<file path="src/rtl/ck_div_src.sv">
// ck_div_src: programmable glitch-free clock divider.
//
// Divides CK by a runtime-selectable ratio N >= 2 and produces the registered
// single-phase clock CK_OUT for the downstream two-phase generator. Each period
// is H = floor(N/2) cycles high followed by L = N - H cycles low, so odd ratios
// put the extra cycle in the low phase. Starting and stopping happen only at
// period boundaries, so CK_OUT never carries a runt pulse.
//
// Ports:
//   CK          system clock, all state moves on the rising edge
//   RST         asynchronous active-high reset
//   RUN         1 = generate clock, 0 = finish the current period then park low
//   DIV_IN      requested divide ratio (values below 2 are treated as 2)
//   DIV_REQ     request to capture DIV_IN into the shadow divisor
//   DIV_ACK     one-cycle pulse confirming a shadow capture
//   DIV_ACT     divisor governing the period in progress
//   CK_OUT      divided clock, registered
//   BUSY        high whenever the divider is not idle
//   PERIOD_CNT  count of completed periods, wraps modulo 2^WIDTH

module ck_div_src #(
    parameter int unsigned WIDTH = 8
) (
    input  logic             CK,
    input  logic             RST,
    input  logic             RUN,
    input  logic [WIDTH-1:0] DIV_IN,
    input  logic             DIV_REQ,
    output logic             DIV_ACK,
    output logic [WIDTH-1:0] DIV_ACT,
    output logic             CK_OUT,
    output logic             BUSY,
    output logic [WIDTH-1:0] PERIOD_CNT
);

    localparam logic [WIDTH-1:0] ONE = WIDTH'(1);
    localparam logic [WIDTH-1:0] TWO = WIDTH'(2);

    typedef enum logic [1:0] {
        StIdle,
        StHigh,
        StLow
    } state_t;

    state_t           state;
    logic [WIDTH-1:0] shadow;
    logic [WIDTH-1:0] ph_cnt;

    logic [WIDTH-1:0] div_clean;   // DIV_IN clamped to a legal ratio
    logic [WIDTH-1:0] shadow_hm1;  // high-phase reload for a period started from shadow
    logic [WIDTH-1:0] act_lm1;     // low-phase reload for the period in progress

    always_comb begin
        div_clean  = (DIV_IN < TWO) ? TWO : DIV_IN;
        shadow_hm1 = (shadow >> 1) - ONE;
        act_lm1    = DIV_ACT - (DIV_ACT >> 1) - ONE;
    end

    // Divisor handshake. A capture is only allowed while DIV_ACK is low, so a
    // held request re-captures every second cycle. The FSM below reads the
    // registered shadow, so a capture on a boundary edge only affects the
    // period after next.
    always_ff @(posedge CK or posedge RST) begin
        if (RST) begin
            shadow  <= TWO;
            DIV_ACK <= 1'b0;
        end else if (DIV_REQ && !DIV_ACK) begin
            shadow  <= div_clean;
            DIV_ACK <= 1'b1;
        end else begin
            DIV_ACK <= 1'b0;
        end
    end

    // Period FSM with registered outputs. RUN is looked at only in idle and in
    // the last low cycle, so dropping it mid-period never shortens a phase.
    always_ff @(posedge CK or posedge RST) begin
        if (RST) begin
            state      <= StIdle;
            ph_cnt     <= '0;
            DIV_ACT    <= TWO;
            CK_OUT     <= 1'b0;
            BUSY       <= 1'b0;
            PERIOD_CNT <= '0;
        end else begin
            unique case (state)
                StIdle: begin
                    if (RUN) begin
                        state   <= StHigh;
                        DIV_ACT <= shadow;
                        ph_cnt  <= shadow_hm1;
                        CK_OUT  <= 1'b1;
                        BUSY    <= 1'b1;
                    end
                end

                StHigh: begin
                    if (ph_cnt == '0) begin
                        state  <= StLow;
                        ph_cnt <= act_lm1;
                        CK_OUT <= 1'b0;
                    end else begin
                        ph_cnt <= ph_cnt - ONE;
                    end
                end

                StLow: begin
                    if (ph_cnt == '0) begin
                        PERIOD_CNT <= PERIOD_CNT + ONE;
                        if (RUN) begin
                            // Back-to-back period: no gap cycle.
                            state   <= StHigh;
                            DIV_ACT <= shadow;
                            ph_cnt  <= shadow_hm1;
                            CK_OUT  <= 1'b1;
                        end else begin
                            state <= StIdle;
                            BUSY  <= 1'b0;
                        end
                    end else begin
                        ph_cnt <= ph_cnt - ONE;
                    end
                end

                default: begin
                    state  <= StIdle;
                    ph_cnt <= '0;
                    CK_OUT <= 1'b0;
                    BUSY   <= 1'b0;
                end
            endcase
        end
    end

endmodule

</file>
<file path="config.mk">
export PLATFORM = ihp-sg13g2
export DESIGN_NAME = ck_div_src
export DESIGN_NICKNAME = d
export VERILOG_FILES = /design/src/rtl/ck_div_src.sv
export SDC_FILE = /design/constraint.sdc
export NUM_CORES = 1
export LEC_CHECK = 0
export BUFFER_PORTS_ARGS = -buffer_cell sg13g2_buf_2
export CORE_MARGIN = 24
export CORE_UTILIZATION = 57
export DETAILED_ROUTE_END_ITERATION = 16
export GPL_TIMING_DRIVEN = 0
export PLACE_DENSITY = 0.81
export SETUP_SLACK_MARGIN = 0.4
export SYNTH_ARGS = -nofsm -noshare
export SYNTH_HDL_FRONTEND = slang
export SYNTH_SLANG_ARGS = --single-unit
</file>
<file path="constraint.sdc">
create_clock -name CK -period 1.5 [get_ports CK]
set_input_delay 0.075 -clock CK [delete_from_list [all_inputs] [get_ports CK]]
set_output_delay 0.075 -clock CK [all_outputs]
set_load 0.02 [all_outputs]
</file>
==> reports/results.txt, run 1 <==
Status - completed
Metal3 wire length - 3290 microns
# nets final - 303
Layout cell share with drive strength beyond 1 - 31.1%
Max-fanout violation count - 0
PortBufs - 30
Net Count, Synth - 218
Arr. time, crit path - 1350 ps
Cell Rows - 20
Metal2 wire length - 4030 microns
Max Cap Viol - 0
Clock Latency Late Sink - 230 ps
Slowest CP cell - dfrbpq_2
Router iterations before antenna repair - 4
Req. time, crit path - 1600 ps
Synth Instances - 206
Fin util - 79.4%
Place WS - -83.8 ps
CTS hold repair buffers - 0
Hold_sp - DIV_IN[5]
Worst R2R Start - ph_cnt[2]
H-tree depth - 3
Root buf cell - buf_4
R2R setup slack - 250 ps
Starting Density - 60.8%
Vias in the first global route - 1,900
Most common cell after layout, fill and taps aside - buf_2
Sequential area share after synthesis - 49.5%
Complex-gate fraction of the synthesized area - 12.1%
Largest family of logic cells by synthesized area - simple AND/OR/NAND/NOR gates
Crit-path cells - buf_8 > nor3_2 > nand4_1 > buf_2 > buf_8 > nor3_2 > buf_1 > xor2_1
RSZ-0062 raised after global routing - yes
CTS buffer count - 9
Lkg Pwr - 116 nW
Critical Path Start - ph_cnt[2]
Die height - 128 microns
Via count - 1,903
Most frequent cells in the layout - buf_2, dfrbpq_1, buf_1
Hpwl dp - 5130 microns
Critical path endpoint - PERIOD_CNT[5]
XOR/XNOR Fraction of Synth Area - 7.14%
Worst slew pin tran - 236 ps
Tap Count - 0
Post-synthesis mux area share - 8.52%
CTS max path bufs - 2
Synth Register Bits - 37
Worst min path class - in2reg
Worst setup path class - reg2reg
Post-DR vias/cell - 6.43
Area Overhead vs Synth - 30.6%
Clock-pin slew on the worst setup and hold paths - 40 ps
Simple-gate portion of the synthesized area - 19.4%
Skew final - 4.98 ps
Wire per inst - 27.0 microns
Max Clock Freq - 799 MHz
Pwr Total - 0.00198 W
Max incr delay on CP - 200 ps
Die X - 128 microns
Synth top area cells - dfrbpq_1, mux2_1, xnor2_1
Worst setup EP type - flip-flop
Post-route DRC - 0
Fin crit period - 1250 ps
Area leader, netlist - dfrbpq_1
Slew Viols, Final - 0
Count of cell types in the netlist - 31
Final Cycle Share - 83.4%
ANT nets after route - 0
Startpoint types - flip-flop
Antenna cell count - 0
Area share of the largest cell type after synthesis - 49.5%
Synth Area per Inst - 17.8 sq um
Core footprint - 6020 sq um
Final setup viols - 0
R2r worst-path depth - 8
Slew HR - 90.6%
Placer Congestion - 0.487
Final-layout fill cell count - 239
Pwr/cell area - 414 nW/um^2
DRT Wirelength - 7990 microns
Initial DRC Count - 141
Dpl cells - 246
Peak VDD IR - 3.40 mV
Crit Path Max Fanout - 5
Ys Warns - 1
CTS tree - built
Cell area after synthesis - 3660 sq um
First-pass GRT wire length - 12,400 microns
Die ar. - 16,400 sq um
Setup slack after layout - 249 ps
Non-Filler Instances - 296
Pin count of the biggest net entering global routing - 9
Tot GR Track Use - 6.91%
Setup_tns - 0 ps
RR Endpoint - PERIOD_CNT[5]
Final Hold Viols - 0
Ports - 31
Initial antenna violation count - 0
Metal4 layer wire length in the routed design - 668 microns
GR Overflow Total - 0
Clock sinks - 37
-- power by group --
part           switching, W  internal [W]
Combinational     0.0000545     0.0000489
Clock              0.000240      0.000256
Sequential        0.0000255       0.00135
-- timing repair --
| action | CTS | global route |
|---|---|---|
| pin swaps | 14 | 14 |
| gates resized for setup | 27 | 27 |
| setup endpoints to repair | 28 | 28 |
| setup buffers | 26 | 8 |
| endpoints found under the hold margin | 0 | 0 |
-- through the flow --
stage                     hold WS (ps)  instance area (sq um)
after detailed placement           248                   4010
after global routing              8.73                   4780
final                             18.4                   4780
after floorplan                    171                   3670
after global placement             245                   3940
after CTS                         10.7                   4510
-- worst min path at each step --
stage                           end  cells after the start
final                     shadow[5]                      3
after floorplan           shadow[5]                      2
after global placement    shadow[5]                      3
after detailed placement  shadow[5]                      3
after CTS                 shadow[5]                      3
after global routing      shadow[5]                      3
-- layer usage --
metal / track usage [%] / part of all wire (%) / up-vias
Metal1: - / - / 930
Metal2: 18.2 / 51 / 866
Metal3: 9.99 / 41 / 107
Metal4: 0.461 / 8.4 / 0
Metal5: 0 / 0 / -
-- state kept, by name, indices dropped and copies added, names as in the netlist --
signal and count:
DIV_ACT 8, state 2, shadow 8, PERIOD_CNT 8, CK_OUT 1, DIV_ACK 1
BUSY 1, ph_cnt 8
-- critical path, delay by kind of cell (launching register included) --
family | cells | cell delay, ps
buffers and inverters | 4 | 400
XOR/XNOR | 1 | 110
AND/OR/NAND/NOR | 3 | 410
flip-flops | 1 | 200
-- kinds of logic (layout without fill, tap and decap cells) --
family,Yosys count,in the layout
AO/OA/AOI/OAI,44,44
AND/OR/NAND/NOR,75,75
flip-flops,37,37
XOR/XNOR,18,18
multiplexers,17,17
buffers and inverters,15,105
-- cells in the mapped netlist --
cell and count:
nand2b_1 6, inv_1 11, xor2_1 5, dfrbpq_1 37
nor3_2 3, nor3_1 6, nor2b_1 7, a221oi_1 2
nand4_1 3, nand3_1 8, nand3b_1 1, a21o_1 5
buf_1 2, o21ai_1 15, nor2_1 13, xnor2_1 13
buf_8 2, a22oi_1 9, and2_1 1, nand2_1 11
nand2_2 2, or4_1 1, mux2_2 2, or4_2 1
or2_1 6, and3_1 1, nor4_2 1, nor4_1 3
mux2_1 15, or3_1 1, a21oi_1 13
-- cell type report --
class | instances | area [sq um] | share of cell area [%]
buffer | 4 | 61.7 | 1.29
clock buffer | 13 | 160 | 3.34
sequential | 37 | 1820 | 38.1
clock inverter | 3 | 16.3 | 0.342
timing repair buffer | 74 | 853 | 17.8
multi-input combinational | 154 | 1810 | 37.8
inverter | 11 | 61.7 | 1.29
No activity file was read; power rests on OpenSTA's default activity.
==> run 2: changes to the inputs <==
==> constraint.sdc (replaced) <==
create_clock -name CK -period 1.2 [get_ports CK]
set_input_delay 0.06 -clock CK [delete_from_list [all_inputs] [get_ports CK]]
set_output_delay 0.06 -clock CK [all_outputs]
set_load 0.02 [all_outputs]
==> reports/results.txt, run 2 (synthesis gave the netlist of run 1 again) <==
Root buf cell - buf_4
Worst setup EP type - flip-flop
Post-route DRC - 0
Clock sinks - 37
Placed inst area - 4020 sq um
Initial antenna violation count - 0
Tot GR Track Use - 6.68%
Max-fanout violation count - 0
H-tree depth - 3
Final setup viols - 10
Slew Viols, Final - 0
Fin crit period - 1250 ps
Crit Path Max Fanout - 4
Min Hold Slack - 2.57 ps
Max Cap Viol - 0
Setup_tns - -247 ps
Crit-path cells - or4_2 > buf_4 > buf_8 > nor3_2 > buf_1 > nand2_1 > a21oi_1 > or3_1
Hold_sp - DIV_IN[0]
Worst min path class - in2reg
Setup slack after layout - -45.4 ps
Buf/Inv on CP - 3
Router iterations before antenna repair - 4
Worst slew pin tran - 250 ps
Grt peak-use layer - Metal2
# nets final - 299
End of the worst hold path - shadow[0]
RR Endpoint - ph_cnt[5]
Metal4 layer wire length in the routed design - 435 microns
Final-layout fill cell count - 251
Layout cell share with drive strength beyond 1 - 31.6%
Initial DRC Count - 123
Metal3 wire length - 3140 microns
Via count - 1,839
Die X - 128 microns
Die ar. - 16,400 sq um
Antenna cell count - 0
Starting Density - 60.8%
First-pass GRT wire length - 11,800 microns
Metal2 wire length - 4170 microns
R2R setup slack - -50 ps
GR Layer Usage Metal3 - 9.71%
Hold depth - 3
GR Overflow Total - 0
Slowest CP cell - or4_2
Clock Latency Late Sink - 230 ps
Pwr Total - 0.00245 W
Design Area, Final - 4700 sq um
Hpwl dp - 5250 microns
Most frequent cells in the layout - buf_2, dfrbpq_1, buf_1
Arr. time, crit path - 1360 ps
RSZ-0062 raised after global routing - yes
Max incr delay on CP - 280 ps
Max Clock Freq - 803 MHz
Worst R2R Start - ph_cnt[0]
Skew final - 7.65 ps
Core footprint - 6020 sq um
Die height - 128 microns
Metal4 Resource Use GR - 0.115%
CTS max path bufs - 2
Post-DR vias/cell - 6.32
R2r worst-path depth - 8
Cell Rows - 20
Startpoint types - flip-flop
Tap Count - 0
Ports - 31
Wire per inst - 26.6 microns
Pin count of the biggest net entering global routing - 9
DRT Wirelength - 7750 microns
Slew HR - 90.0%
Final Hold Viols - 0
PortBufs - 30
Status - finished, violations left
Violated checks - negative setup slack
Final Cycle Share - 104%
Clock-pin slew on the worst setup and hold paths - 40 ps
Vias in the first global route - 1,786
CTS buffer count - 9
Worst setup path class - reg2reg
Area Overhead vs Synth - 28.5%
Lkg Pwr - 117 nW
Most common cell after layout, fill and taps aside - buf_2
ANT nets after route - 0
Req. time, crit path - 1310 ps
CTS tree - built
Metal2 Track Usage GR - 17.9%
Peak VDD IR - 4.74 mV
Pwr/cell area - 522 nW/um^2
Placer Congestion - 0.488
Top delay family on crit path - simple AND/OR/NAND/NOR gates
==> run 2: cell count changes in the layout (fill, tap and decap cells not counted), sizes merged <==
cell         before  now
buf              91   85
dlygate4sd3       0    1
==> run 2: worst reg2reg max path, stage delays in order (launching register included) <==
cell and delay [ps]:
dfrbpq_2 200, or4_2 280, buf_4 100, buf_8 70
nor3_2 120, buf_1 110, nand2_1 50, a21oi_1 90
or3_1 110
==> run 2: how the worst max path moves through the flow <==
stage          startpoint            end  slack (ps)  depth (start not counted)
3_5_place_dp    ph_cnt[2]     DIV_ACT[0]        -400                          7
2_1_floorplan   ph_cnt[1]  PERIOD_CNT[2]          50                          5
3_3_place_gp    ph_cnt[7]     DIV_ACT[7]        -170                          6
6_report        ph_cnt[0]      ph_cnt[5]         -50                          8
5_1_grt         ph_cnt[0]         CK_OUT        -120                          8
4_1_cts         ph_cnt[1]  PERIOD_CNT[4]           4                          7
==> run 2: power breakdown <==
group	internal (W)	switching (W)
logic	0.0000639	0.0000701
clock network	0.000310	0.000286
registers	0.00169	0.0000323
total	0.00207	0.000389
==> run 2: routing by layer <==
layer / share of wire [%] / up-vias
Metal1: - / 929
Metal2: 54 / 819
Metal3: 41 / 91
Metal5: 0 / -
Metal4: 5.6 / 0
==> run 2: cell type report <==
| cell class | instances | area (sq um) | area share, % |
|---|---|---|---|
| Clock buffer | 12 | 152 | 3.24 |
| Multi-Input combinational cell | 154 | 1810 | 38.4 |
| Sequential cell | 37 | 1820 | 38.8 |
| Buffer | 4 | 61.7 | 1.31 |
| Inverter | 11 | 68.9 | 1.47 |
| Clock inverter | 3 | 16.3 | 0.347 |
| Timing Repair Buffer | 70 | 775 | 16.5 |
==> run 2: per-stage QoR <==
stage	worst slack, ps	util, %	instances
final	-45.4	78.1	291
after global routing	-115	78.1	291
after CTS	3.53	75.2	286
after detailed placement	-405	66.7	246
after global placement	-174	65.5	236
after floorplan	47.8	-	206
==> run 2: timing repair <==
action                                  4_1_cts  5_1_grt
hold buffers                                  1        0
gates resized for setup                      26       14
setup buffers                                24        5
pin swaps                                    15       13
endpoints found under the hold margin         1        0
endpoints found under the setup margin       33       35
==> run 3: changes to the inputs <==
--- a/config.mk
+++ b/config.mk
@@ -10,7 +10,7 @@
 export CORE_UTILIZATION = 57
 export DETAILED_ROUTE_END_ITERATION = 16
 export GPL_TIMING_DRIVEN = 0
-export PLACE_DENSITY = 0.81
+export PLACE_DENSITY_LB_ADDON = 0.05
 export SETUP_SLACK_MARGIN = 0.4
 export SYNTH_ARGS = -nofsm -noshare
 export SYNTH_HDL_FRONTEND = slang
==> reports/results.txt, run 3 (synthesis gave the netlist of run 1 again) <==
Status - finished, violations left
Violated checks - negative setup slack
Post-DR vias/cell - 6.27
ANT nets after route - 0
PortBufs - 30
Starting Density - 60.8%
Fin util - 78.7%
Most frequent cells in the layout - buf_2, buf_1, dfrbpq_1
Cell depth of the worst setup path - 8
GR Overflow Total - 0
Vias in the first global route - 1,886
Placer Congestion - 0.539
Initial DRC Count - 92
RSZ-0062 raised after global routing - yes
Root buf cell - buf_4
Post-route DRC - 0
Clock sinks - 37
Final setup viols - 6
Lkg Pwr - 118 nW
Pwr/cell area - 521 nW/um^2
Die height - 128 microns
Net Switching - 0.000395 W
CTS max path bufs - 2
Initial antenna violation count - 0
Placed inst area - 4020 sq um
Final Hold Viols - 0
Combinational power share - 5.5%
Arr. time, crit path - 1340 ps
Via count - 1,843
R2R setup slack - -60 ps
Clock Latency Late Sink - 220 ps
Tot GR Track Use - 6.69%
CTS buffer count - 9
Req. time, crit path - 1270 ps
Critical Path Start - ph_cnt[1]
Design Area, Final - 4740 sq um
Final-layout fill cell count - 237
Pin count of the biggest net entering global routing - 9
Area Overhead vs Synth - 29.4%
Core footprint - 6020 sq um
# nets final - 301
Die X - 128 microns
Worst R2R Start - ph_cnt[1]
Hpwl dp - 5420 microns
Peak VDD IR - 6.75 mV
Final Cycle Share - 105%
CTS tree - built
Slowest CP cell - or4_2
Crit-path cells - or4_2 > nor4_2 > buf_2 > buf_8 > buf_16 > buf_16 > a22oi_1 > o21ai_1
Worst min path class - in2reg
Clk pwr share - 24.6%
RR Endpoint - ph_cnt[3]
First-pass GRT wire length - 12,000 microns
Most common cell after layout, fill and taps aside - buf_2
Pint - 0.00208 W
Max Clock Freq - 792 MHz
Startpoint types - flip-flop
Worst slew pin tran - 286 ps
Wire per inst - 26.1 microns
Clock-pin slew on the worst setup and hold paths - 40 ps
Worst setup EP type - flip-flop
Max incr delay on CP - 260 ps
Die ar. - 16,400 sq um
Worst path most repeated cell - buf_16
Crit Path Max Fanout - 6
Worst setup path class - reg2reg
Ports - 31
Fin crit period - 1260 ps
Critical path endpoint - ph_cnt[3]
Reg power frac - 69.8%
Layout cell share with drive strength beyond 1 - 29.9%
Router iterations before antenna repair - 4
H-tree depth - 3
Skew final - 4.07 ps
DRT Wirelength - 7660 microns
Slew HR - 88.6%
Sw Ratio - 16.0%
Top delay family on crit path - buffers and inverters
Max Cap Viol - 0
Hold_sp - DIV_IN[0]
Antenna cell count - 0
R2r worst-path depth - 8
Tap Count - 0
Cell Rows - 20
Buf/Inv on CP - 4
Max-fanout violation count - 0
Setup slack after layout - -63.3 ps
Slew Viols, Final - 0
==> run 3: cell types whose count changed in the layout (fill, tap and decap cells not counted), moves of 2 or more <==
cell	delta
a21oi_1	+3
buf_2	-2
buf_4	-2
buf_1	+5
a21oi_2	-3
==> run 3: cell type report <==
| class | count | area, sq um | area share [%] |
|---|---|---|---|
| flip-flops and latches | 37 | 1830 | 38.5 |
| repair buffers | 72 | 826 | 17.4 |
| multi-input cells | 154 | 1780 | 37.6 |
| clock inverters | 3 | 16.3 | 0.345 |
| plain buffers | 4 | 61.7 | 1.30 |
| clock buffers | 13 | 160 | 3.37 |
| inverters | 11 | 68.9 | 1.45 |
==> run 3: what timing repair did <==
action,CTS,global route
hold buffers,0,1
pin swaps,14,6
resized for setup,32,13
hold endpoints to repair,0,1
setup endpoints to repair,33,30
setup buffers,29,2
==> run 3: per-layer routing <==
layer | up-vias | global-route usage (%) | routed length, microns
Metal5 | - | 0 | 0
Metal4 | 0 | 0.259 | 435
Metal3 | 63 | 9.93 | 3250
Metal2 | 848 | 17.5 | 3980
Metal1 | 932 | - | -
==> run 3: through the flow <==
step	power (W)	hold WS, ps	setup slack (ps)	TNS, ps	std cells
6_report	0.00247	23.2	-63.3	-133	294
5_1_grt	0.00255	9.89	-117	-1530	294
4_1_cts	0.00247	3.61	-54.5	-130	291
3_5_place_dp	0.00187	240	-414	-5940	246
3_3_place_gp	0.00186	230	-146	-2240	236
2_1_floorplan	0.00182	156	47.8	0	206
==> run 3: worst reg2reg max path, delay by kind of cell (launching register included) <==
| family | cells | stage delay [ps] |
|---|---|---|
| buffers and inverters | 4 | 360 |
| and+or+nand+nor | 2 | 360 |
| AOI/OAI and AO/OA | 2 | 220 |
| DFF | 1 | 180 |
==> run 3: worst min path at each step <==
stage,depth (start not counted),slack [ps],endpoint
floorplan,2,160,shadow[5]
global placement,3,230,shadow[5]
detailed placement,3,240,shadow[5]
CTS,3,4,shadow[5]
global route,3,10,shadow[1]
finish,3,20,shadow[0]
==> run 3: power by group through the flow <==
stage / Clock (W) / Combinational (W) / Sequential (W)
after floorplan: 0 / 0.0000845 / 0.00173
after global placement: 0 / 0.000117 / 0.00174
after detailed placement: 0 / 0.000126 / 0.00174
after CTS: 0.000617 / 0.000128 / 0.00172
after global routing: 0.000678 / 0.000147 / 0.00173
final: 0.000609 / 0.000137 / 0.00173
